File: config.mk
export PLATFORM = ihp-sg13g2
export DESIGN_NAME = regfile_sync_rd
export DESIGN_NICKNAME = d
export VERILOG_FILES = /design/src/rtl/regfile_sync_rd.sv
export SDC_FILE = /design/constraint.sdc
export NUM_CORES = 2
export LEC_CHECK = 0
export BUFFER_PORTS_ARGS = -buffer_cell sg13g2_buf_2
export CORE_AREA = 30 30 944 947
export CTS_CLUSTER_SIZE = 7
export DETAILED_ROUTE_END_ITERATION = 10
export DIE_AREA = 0 0 974 977
export SYNTH_ARGS = -nofsm -noshare
export SYNTH_HDL_FRONTEND = slang
export SYNTH_SLANG_ARGS = --single-unit
File: constraint.sdc
create_clock -name clk -period 2.08 [get_ports clk]
set_input_delay 0.52 -clock clk [delete_from_list [all_inputs] [get_ports clk]]
set_output_delay 0.52 -clock clk [all_outputs]
set_load 0.1 [all_outputs]
File: src/rtl/regfile_sync_rd.sv
// Multi-port register file: synchronous write, registered (1-cycle) reads with
// same-edge write->read bypass and an optional hardwired-zero top register.
module regfile_sync_rd #(
    parameter int WIDTH    = 64,
    parameter int DEPTH    = 32,
    parameter int NRD      = 2,
    parameter int ZERO_REG = 1,
    parameter int AW       = $clog2(DEPTH)
) (
    input  logic                 clk,
    input  logic                 reset_n,
    input  logic                 wr_en,
    input  logic [AW-1:0]        wr_addr,
    input  logic [WIDTH-1:0]     wr_data,
    input  logic [NRD-1:0]       rd_en,
    input  logic [NRD*AW-1:0]    rd_addr,
    output logic [NRD*WIDTH-1:0] rd_data,
    output logic [NRD-1:0]       rd_valid
);

    // One extra bit so DEPTH itself is representable when DEPTH is a power of 2.
    localparam logic [AW:0]   DEPTH_EXT = (AW+1)'(DEPTH);
    localparam logic [AW-1:0] TOP_ADDR  = AW'(DEPTH - 1);

    logic [WIDTH-1:0] regs [DEPTH];
    logic             wr_ok;

    // An address is live when it names a real register other than the zero register.
    function automatic logic addr_live(input logic [AW-1:0] a);
        return ({1'b0, a} < DEPTH_EXT) && !((ZERO_REG != 0) && (a == TOP_ADDR));
    endfunction

    assign wr_ok = wr_en && addr_live(wr_addr);

    always_ff @(posedge clk or negedge reset_n) begin
        if (!reset_n) begin
            for (int i = 0; i < DEPTH; i++) begin
                regs[i] <= '0;
            end
        end else if (wr_ok) begin
            regs[wr_addr] <= wr_data;
        end
    end

    for (genvar p = 0; p < NRD; p++) begin : g_port
        logic [AW-1:0]    addr;
        logic [WIDTH-1:0] rd_value;
        logic [WIDTH-1:0] data_q;
        logic             valid_q;

        assign addr = rd_addr[p*AW +: AW];

        // A write landing on the same edge overrides the stored value.
        always_comb begin
            rd_value = '0;
            if (addr_live(addr)) begin
                if (wr_ok && (wr_addr == addr)) begin
                    rd_value = wr_data;
                end else begin
                    rd_value = regs[addr];
                end
            end
        end

        always_ff @(posedge clk or negedge reset_n) begin
            if (!reset_n) begin
                data_q  <= '0;
                valid_q <= 1'b0;
            end else begin
                valid_q <= rd_en[p];
                if (rd_en[p]) begin
                    data_q <= rd_value;
                end
            end
        end

        assign rd_data[p*WIDTH +: WIDTH] = data_q;
        assign rd_valid[p]               = valid_q;
    end

endmodule

==> impl_metrics.env <==
export IMPL_grt_pass1_vias=83027
export IMPL_hold_slack_ns=0.271
export IMPL_cts_resized_gates=0
export IMPL_r2r_end="g_port[0].data_q[40]$_DFFE_PN0P_"
export IMPL_end_kind="flop"
export IMPL_power_density_nw_per_um2=522
export IMPL_via_count=80855
export IMPL_dp_hpwl_um=485000
export IMPL_fin_crit_ns=2.00
export IMPL_initial_core_util=0.249
export IMPL_synth_seq_cells=2114
export IMPL_drt_initial_drc_count=5932
export IMPL_antenna_found_initial=28
export IMPL_wire_per_inst_um=61.0
export IMPL_synth_area_per_cell_um2=25.1
export IMPL_fillers=52645
export IMPL_multi_input_area_um2=91000
export IMPL_rows=242
export IMPL_root_buffer="buf_16"
export IMPL_io_pins=214
export IMPL_synth_largest_area_cell="dfrbpq_1"
export IMPL_critPathKind="input pin to flop"
export IMPL_wirelength_um=623000
export IMPL_dr_pass1_iters=5
export IMPL_slew_headroom=0.763
export IMPL_drc=0
export IMPL_ant_nets=0
export IMPL_io_buffers=213
export IMPL_dieHeight_um=977
export IMPL_reg2reg_from="regs[488]$_DFFE_PN0P_"
export IMPL_power_uw=128000
export IMPL_cp_top_family="simple AND/OR/NAND/NOR gates"
export IMPL_status="completed"
export IMPL_n_tap_cell=0
export IMPL_cts_setup_buffers=0
export IMPL_drv_fanout=0
export IMPL_cp_data_arrival_time_ns=2.35
export IMPL_holdBufCountCts=0
export IMPL_cts_tree="done"
export IMPL_area_growth_pct=17.9
export IMPL_min_path_cells=1
export IMPL_worstPathCellList="buf_2, buf_16, buf_8, buf_4, mux4_1, nor2_1, nor4_1, nand4_1, buf_4, nand2_1"
export IMPL_maxCapViolCount=0
export IMPL_clk_latency_ns=0.46
export IMPL_clk_pin_slew_ns=0.02
export IMPL_cpMaxStageDelayCell="nor4_1"
export IMPL_fmax_mhz=499
export IMPL_crit_fanout=8
export IMPL_min_from="rd_en[0]"
export IMPL_htree_levels=6
export IMPL_yosysTopAreaCellShare=0.497
export IMPL_syn_nets=8387
export IMPL_reg2reg_depth=6
export IMPL_finalClockSkew_ns=0.0192
export IMPL_start_kind="input pin"
export IMPL_dpl_cell_count=9811
export IMPL_hold_class="input pin to flop"
export IMPL_clock_sinks=2114
export IMPL_critPathRequiredTime_ns=2.42
export IMPL_vias_per_cell=7.92
export IMPL_cts_inserted_buffers=375
export IMPL_drive_above_1_share=0.194
export IMPL_drv_slew=0
export IMPL_fp_dieW_um=974
export IMPL_grt_max_degree=9
export IMPL_syn_inst=8303
export IMPL_setup_viol=0
export IMPL_netlist_area_um2=208000
export IMPL_coreArea_um2=836000
export IMPL_leakagePower_uw=39.0
export IMPL_rsz0062_at_grt="no"
export IMPL_worst_pin_slew_ns=0.595
export IMPL_place_congestion=0.499
export IMPL_worstHoldEndpoint="g_port[0].valid_q$_DFF_PN0_"
export IMPL_hold_viol=0
export IMPL_final_nets=10272
export IMPL_final_cells=10214
export IMPL_ir_worst_vdd_uv=16600
export IMPL_path_common_cell="buf_4"
export IMPL_worst_path_buf_inv=5
export IMPL_utilization=0.294
export IMPL_grt_overflow_total=0
export IMPL_rrSetupSlack_ns=0.55
export IMPL_ys_types=40
export IMPL_fin_crit_sh=0.963
export IMPL_regArea_um2=104000
export IMPL_seq_area_frac_synth=0.497
export IMPL_grt_pass1_wl_um=841000
export IMPL_cp_slowest_stage_delay_ns=0.38
export IMPL_startpoint="rd_addr[2]"
export IMPL_ys_top_cells_by_area="dfrbpq_1, mux2_1, mux4_1, buf_8, buf_4"
export IMPL_clockBufferDepth=4
export IMPL_yosysWarnings=1
export IMPL_track_usage=0.0808
export IMPL_dieArea_um2=952000
==> cell usage after synthesis (all sizes together) <==
library cell and instances:
nand2b 207, a221oi 129, nand3 137, nand4 114, o21ai 295, a21oi 99, or2 30, nor2 278
inv 47, nor2b 50, or4 3, nor4 29, buf 1000, and2 46, mux2 2265, mux4 793
nand2 301, nor3 40, or3 2, and3 2, xor2 6, a21o 22, xnor2 4, and4 1
nand3b 2, dfrbpq 2114, a22oi 287
==> worst reg2reg max path: stages (launching register included) <==
cell and delay, ns:
dfrbpq_1 0.20, mux4_1 0.22, nor2_1 0.05, nor4_1 0.41
nand4_1 0.34, buf_4 0.15, nand2_1 0.03
==> state kept, by name (all words and copies together), names as in the netlist <==
name	flops
g_port.data_q	128
regs	1984
g_port.valid_q	2
==> stage by stage <==
step / TNS, ns / setup WS, ns / area [µm²]
after floorplan: 0 / 0.451 / 208000
after global placement: -24.09 / -0.410 / 228000
after detailed placement: -27.52 / -0.452 / 228000
after CTS: 0 / 0.187 / 246000
after global routing: 0 / 0.119 / 246000
final: 0 / 0.0771 / 246000
==> cell usage in the layout, fill, tap and decap left out, types with 98 or more instances in the layout <==
cell type / synthesis / final
mux2_1: 2265 / 2265
dfrbpq_1: 2114 / 2114
buf_1: 300 / 955
mux4_1: 793 / 793
buf_2: 169 / 718
buf_16: 4 / 490
buf_8: 223 / 483
nand2_1: 298 / 298
o21ai_1: 295 / 295
a22oi_1: 287 / 287
nor2_1: 264 / 264
buf_4: 304 / 255
nand2b_1: 207 / 207
nand3_1: 137 / 137
a221oi_1: 129 / 129
nand4_1: 114 / 114
a21oi_1: 98 / 98
==> per-layer routing <==
layer,vias up,global-route usage,wire [µm]
Metal3,2707,0.140,297000
Metal4,108,0.00540,29000
Metal1,37602,-,-
Metal2,40438,0.180,296000
Metal5,-,0.000412,1400
==> cells by family after synthesis <==
| group | after synthesis | synth area share |
|---|---|---|
| and+or+nand+nor | 1242 | 0.0512 |
| buffers and inverters | 1047 | 0.0664 |
| xor gates and xnor gates | 10 | 0.000697 |
| AOI/OAI and AO/OA | 832 | 0.0425 |
| DFF | 2114 | 0.497 |
| muxes | 3058 | 0.342 |
==> worst max path at each step <==
stage,end,slack [ns],cells after the start
floorplan,g_port[1].data_q[18]$_DFFE_PN0P_,0.45,11
global placement,g_port[0].data_q[40]$_DFFE_PN0P_,-0.41,10
detailed placement,g_port[1].data_q[52]$_DFFE_PN0P_,-0.45,11
CTS,g_port[1].data_q[52]$_DFFE_PN0P_,0.19,11
global route,g_port[1].data_q[52]$_DFFE_PN0P_,0.12,11
finish,g_port[0].data_q[40]$_DFFE_PN0P_,0.08,10
==> power by group <==
part / internal, µW / switching, µW / total (µW)
registers: 65200 / 4220 / 69400
logic: 9710 / 7760 / 17500
clock network: 27400 / 13700 / 41200
total: 102000 / 25700 / 128000
==> cell type report <==
class	instances	area share
Multi-Input combinational cell	5142	0.370
Sequential cell	2114	0.422
Clock buffer	393	0.0726
Antenna cell	10	0.000222
Inverter	47	0.00108
Timing Repair Buffer	2508	0.134
Power figures use the tool's default switching activity.
